**config.mk**
```make
export PLATFORM = asap7
export DESIGN_NAME = ecc_ff_inv
export DESIGN_NICKNAME = d
export VERILOG_FILES = /design/src/rtl/ecc_ff_inv.sv
export SDC_FILE = /design/constraint.sdc
export NUM_CORES = 2
export LEC_CHECK = 0
export BUFFER_PORTS_ARGS = -buffer_cell BUFx2_ASAP7_75t_R
export CELL_PAD_IN_SITES_DETAIL_PLACEMENT = 0
export CELL_PAD_IN_SITES_GLOBAL_PLACEMENT = 1
export CORE_MARGIN = 1
export CORE_UTILIZATION = 42
export CORNER = BC
export CTS_BUF_LIST = BUFx2_ASAP7_75t_R BUFx4_ASAP7_75t_R BUFx8_ASAP7_75t_R
export DETAILED_ROUTE_END_ITERATION = 6
export HOLD_SLACK_MARGIN = 6.0
export PLACE_DENSITY = 0.73
export SKIP_CTS_REPAIR_TIMING = 1
export SYNTH_ARGS = -nofsm -noshare
export SYNTH_HDL_FRONTEND = slang
export SYNTH_SLANG_ARGS = --single-unit
```
**constraint.sdc**
```tcl
# times in ps, capacitances in fF
create_clock -name clk -period 3610 [get_ports clk]
set_clock_uncertainty 5 [all_clocks]
set_input_delay 180.5 -clock clk [delete_from_list [all_inputs] [get_ports clk]]
set_output_delay 180.5 -clock clk [all_outputs]
set_load 2 [all_outputs]
```
**src/rtl/ecc_ff_inv.sv**
```systemverilog
// GF(2^m) polynomial-basis inverter using the binary extended Euclidean algorithm, one step per clock.
// Optional iteration watchdog enabled by defining ECC_FF_INV_WDOG_EN.
module ecc_ff_inv #(
  parameter int unsigned m      = 163,
  parameter logic [m:0]  F_POLY = 164'h8_0000_0000_0000_0000_0000_0000_0000_0000_0000_00C9
) (
  input  logic         clk,
  input  logic         rst,
  input  logic         start,
  input  logic [m-1:0] a,
  output logic         busy,
  output logic         done,
  output logic [m-1:0] q,
  output logic         err
);

  typedef enum logic [1:0] {IDLE, LOOP, DONE} state_t;

  localparam logic [m:0]   ONE_U = {{m{1'b0}}, 1'b1};
  localparam logic [m-1:0] ONE_G = {{(m-1){1'b0}}, 1'b1};

  state_t       state, state_d;
  logic [m:0]   u, v, u_d, v_d;
  logic [m-1:0] g1, g2, g1_d, g2_d, q_d;
  logic         busy_d, done_d, err_d;

`ifdef ECC_FF_INV_WDOG_EN
  localparam int unsigned WDOG_LIMIT = 4 * m + 2;
  localparam int unsigned CW = $clog2(WDOG_LIMIT);
  logic [CW-1:0] cnt, cnt_d;
`endif

  // g * x^-1 mod F: add F first when g is odd so the shifted-out bit is zero.
  function automatic logic [m-1:0] half_mod(input logic [m-1:0] g);
    logic [m:0] t;
    t = {1'b0, g} ^ (g[0] ? F_POLY : '0);
    return t[m:1];
  endfunction

  always_comb begin
    state_d = state;
    u_d     = u;
    v_d     = v;
    g1_d    = g1;
    g2_d    = g2;
    q_d     = q;
    err_d   = err;
    done_d  = 1'b0;
`ifdef ECC_FF_INV_WDOG_EN
    cnt_d   = cnt;
`endif
    case (state)
      IDLE: begin
        if (start) begin
          if (a != '0) begin
            u_d     = {1'b0, a};
            v_d     = F_POLY;
            g1_d    = ONE_G;
            g2_d    = '0;
            state_d = LOOP;
`ifdef ECC_FF_INV_WDOG_EN
            cnt_d   = '0;
`endif
          end else begin
            q_d    = '0;
            err_d  = 1'b1;
            done_d = 1'b1;
          end
        end
      end
      LOOP: begin
        if (u == ONE_U) begin
          q_d     = g1;
          err_d   = 1'b0;
          done_d  = 1'b1;
          state_d = DONE;
        end else if (v == ONE_U) begin
          q_d     = g2;
          err_d   = 1'b0;
          done_d  = 1'b1;
          state_d = DONE;
        end else if (!u[0]) begin
          u_d  = u >> 1;
          g1_d = half_mod(g1);
        end else if (!v[0]) begin
          v_d  = v >> 1;
          g2_d = half_mod(g2);
        end else if (u > v) begin
          u_d  = u ^ v;
          g1_d = g1 ^ g2;
        end else begin
          v_d  = v ^ u;
          g2_d = g2 ^ g1;
        end
`ifdef ECC_FF_INV_WDOG_EN
        cnt_d = cnt + 1'b1;
        // Abort in LOOP cycle 4m+1 so done lands exactly 4m+2 cycles after start.
        if (state_d == LOOP && cnt == CW'(WDOG_LIMIT - 2)) begin
          q_d     = '0;
          err_d   = 1'b1;
          done_d  = 1'b1;
          state_d = DONE;
        end
`endif
      end
      DONE: state_d = IDLE;
      default: state_d = IDLE;
    endcase
    busy_d = (state_d == LOOP);
  end

  always_ff @(posedge clk or posedge rst) begin
    if (rst) begin
      state <= IDLE;
      u     <= '0;
      v     <= '0;
      g1    <= '0;
      g2    <= '0;
      q     <= '0;
      err   <= 1'b0;
      busy  <= 1'b0;
      done  <= 1'b0;
`ifdef ECC_FF_INV_WDOG_EN
      cnt   <= '0;
`endif
    end else begin
      state <= state_d;
      u     <= u_d;
      v     <= v_d;
      g1    <= g1_d;
      g2    <= g2_d;
      q     <= q_d;
      err   <= err_d;
      busy  <= busy_d;
      done  <= done_d;
`ifdef ECC_FF_INV_WDOG_EN
      cnt   <= cnt_d;
`endif
    end
  end

endmodule
```
==> metrics.txt <==
outcome=finished, violations left; failing checks=slew limit; Fin. Hold Viols=0; RSZ-0062 raised after global routing=no; switch share=0.442; crit-path max cell delay=~83 ps; r2r setup slk=~2900 ps; io pins=approximately 330; MaxCap Viol Count=0; minimum clock period=between 700 and 800 ps; xor/xnor cell area share of the yosys netlist=0.0328; cts bufs inserted=between 100 and 150; Synth top cells by count=823 x INVx1, 821 x DFFASRHQNx1, 814 x AO21x1, 592 x AND4x1, 527 x BUFx2; Internal Power=966 uW; Worst Setup SP=v[0]; most common cell in the netlist=INVx1; endpoint of the worst setup timing path=u[69]; Longest Clk Path Bufs=3; Clock Sinks=around 820; Post-Place Setup Slack=roughly 2900 ps; DRT Pass-1 Iters=6; Clk pin slew, worst setup/hold paths=around 12 ps; largest fanout on the critical path=roughly 120; nets=7242; CTS tree=built; RR Endpoint=u[69]; FF/Latch Area=311 um2; M3 wire len=roughly 13 mm; setup slack after layout=around 2900 ps; Area growth syn-to-layout=7.31%; register area share after synthesis=0.374; cell count after synthesis=approximately 6400; M4 wire len=~2.8 mm; M2 wire length=between 8 and 9 mm; routed via count=roughly 70000; Peak supply drop=around 1.1 mV; period utilization=0.205; Slew @ Worst Pin=between 300 and 400 ps; clock latency on the worst-skew pair=~83 ps; global-route wire length before repair=roughly 37 mm; fmax=1.35 GHz; cell family with most CP delay=buffers and inverters; Post-synth ARST share=1.00; Slowest-stage cell, CP=OA211x2; Leak=slightly above 0.5 uW; slew margin rel.=-0.0885; crit path cell chain=BUFx6f > INVx3 > AND5x1 > AND4x1 > AND4x1 > NAND2x1 > AOI21x1 > OR2x6 > NOR2x2 > OA21x2 > BUFx3 > BUFx6f > OA211x2 > AOI21x1; multi-input logic area=~440 um2; WP depth=14; Setup violations, final=0; Top FF cell, synth=DFFASRHQNx1; Crit Path Category=register to register; routed wire length=about 25 mm; FP Rows=about 160; fraction of layout cells with a size suffix above 1=0.214; 1st-iter DRT viols=between 2000 and 2500; IO Port Bufs=~330; largest net degree at the start of global routing=~170; CTS H-tree depth=3; post-synthesis adder-cell area fraction=0.00489; dominant cell type by area after synthesis=DFFASRHQNx1; half-perimeter wire length after placement=roughly 15 mm; Clock power frac=0.179; Switching Power=between 700 and 800 uW; Avg Inst Size Synth=0.131 um2; Combinational Power Share=0.561; Fillers=approximately 10000; simple-gate share of the synthesized area=0.202; drt wl/cell=~3.3 um; total gr overflow=0; die height=between 40 and 50 um; CP Launch Type=register; clk root buf=BUFx8; Final TNS setup=0 ps; Routability Congestion=slightly below 0.6; drt via density=just over 9; Yosys reg bits=slightly above 800; Worst Reg2Reg Path Length in Cells=14; FF-to-FF Start=v[0]; Starting Density=0.423; Mapped Area=roughly 830 um2; max-slew violations=36; share of the synthesized area in the top cell type=0.374; Buf+Inv Stages, Crit Path=4; vias in the first global route=around 60000; Power per Cell Area=about 1900 nW/um2; worst hold path type=register to register; Die X=46.5 um; Worst Path Arrival=approximately 800 ps; gr usage total=0.133; die area=approximately 2200 um2; worst endpoint required time=about 3700 ps; CORE AREA=a little under 2000 um2; Compound-Gate Fraction of Synth Area=0.286; Ys Warns=1; Distinct cells, synth=42; main combinational cell family by area after synthesis=compound AO/OA/AOI/OAI gates; Routed Antenna Nets=0; CP Capture Type=register; drc violations=0; Seq pwr share=0.260; ant diodes=0; Synth area leaders=DFFASRHQNx1 37%, AO21x1 8.6%, AND4x1 7.3%
-- flip-flops by register name, summed over array words and instances, names as in the netlist --
signal  flops
done        1
g1        163
v         164
g2        163
u         164
state       2
err         1
q         163
-- final cells by class --
type,count,share of cell area
clock buffers,159,0.0276
clock inverters,27,0.00203
inverters,823,0.0404
multi-input cells,4106,0.491
flip-flops and latches,821,0.349
well taps,411,0.0134
tie cells,821,0.0402
repair buffers,399,0.0364
-- cell usage in the layout (no fill, tap or decap), types with 96 or more instances in the layout --
cell type	netlist	routed
XNOR2x2	161	161
OR3x1	320	320
NAND2x1	199	197
OA211x2	208	208
INVx1	823	820
AO221x1	96	96
AO21x1	814	812
TIEHIx1	1	821
AO22x1	288	288
OAI21x1	172	172
NOR2x1	175	175
BUFx2	527	362
AND2x2	270	268
DFFASRHQNx1	821	821
AND3x1	100	97
AO22x2	200	200
BUFx8	0	128
AO32x1	244	244
AND4x1	592	592
-- how the worst min path moves through the flow --
stage | end | slack (ps) | from | cells after the start
CTS | u[69] | 44 | u[69] | 1
global route | u[133] | 46 | u[133] | 1
floorplan | u[44] | 40 | u[44] | 1
global placement | g2[6] | 43 | g2[6] | 1
finish | u[69] | 45 | u[69] | 1
detailed placement | u[69] | 44 | u[69] | 1
-- through the flow --
stage | instances | cell area, um2 | util | total power [uW] | hold slack, ps
floorplan | 7173 | 868 | - | 1300 | 39.8
global placement | 7377 | 865 | 0.440 | 1400 | 43.2
detailed placement | 7377 | 865 | 0.440 | 1400 | 44.2
CTS | 7563 | 891 | 0.453 | 1710 | 44.4
global route | 7567 | 893 | 0.454 | 1780 | 46.4
finish | 7567 | 893 | 0.454 | 1730 | 44.7
-- routing by layer --
metal	track usage	part of all wire	vias up
M7	0	0	-
M6	0	0.00032	0
M5	0.0272	0.029	6
M4	0.0317	0.11	555
M3	0.279	0.50	5457
M2	0.313	0.36	39793
M1	-	-	23846
-- cell families after synthesis --
family / count (synthesis)
other cells: 1
fa+ha+maj: 31
flops: 821
xor+xnor: 170
simple gates: 1783
compound gates: 2122
buf+inv: 1425
-- power groups by stage --
stage | sequential [uW] | combinational, uW | clock (uW)
3_3_place_gp | 453 | 947 | 0
5_1_grt | 455 | 1000 | 325
6_report | 451 | 971 | 310
3_5_place_dp | 454 | 950 | 0
2_1_floorplan | 434 | 870 | 0
4_1_cts | 449 | 952 | 312
(Power assumes the default switching activity.)
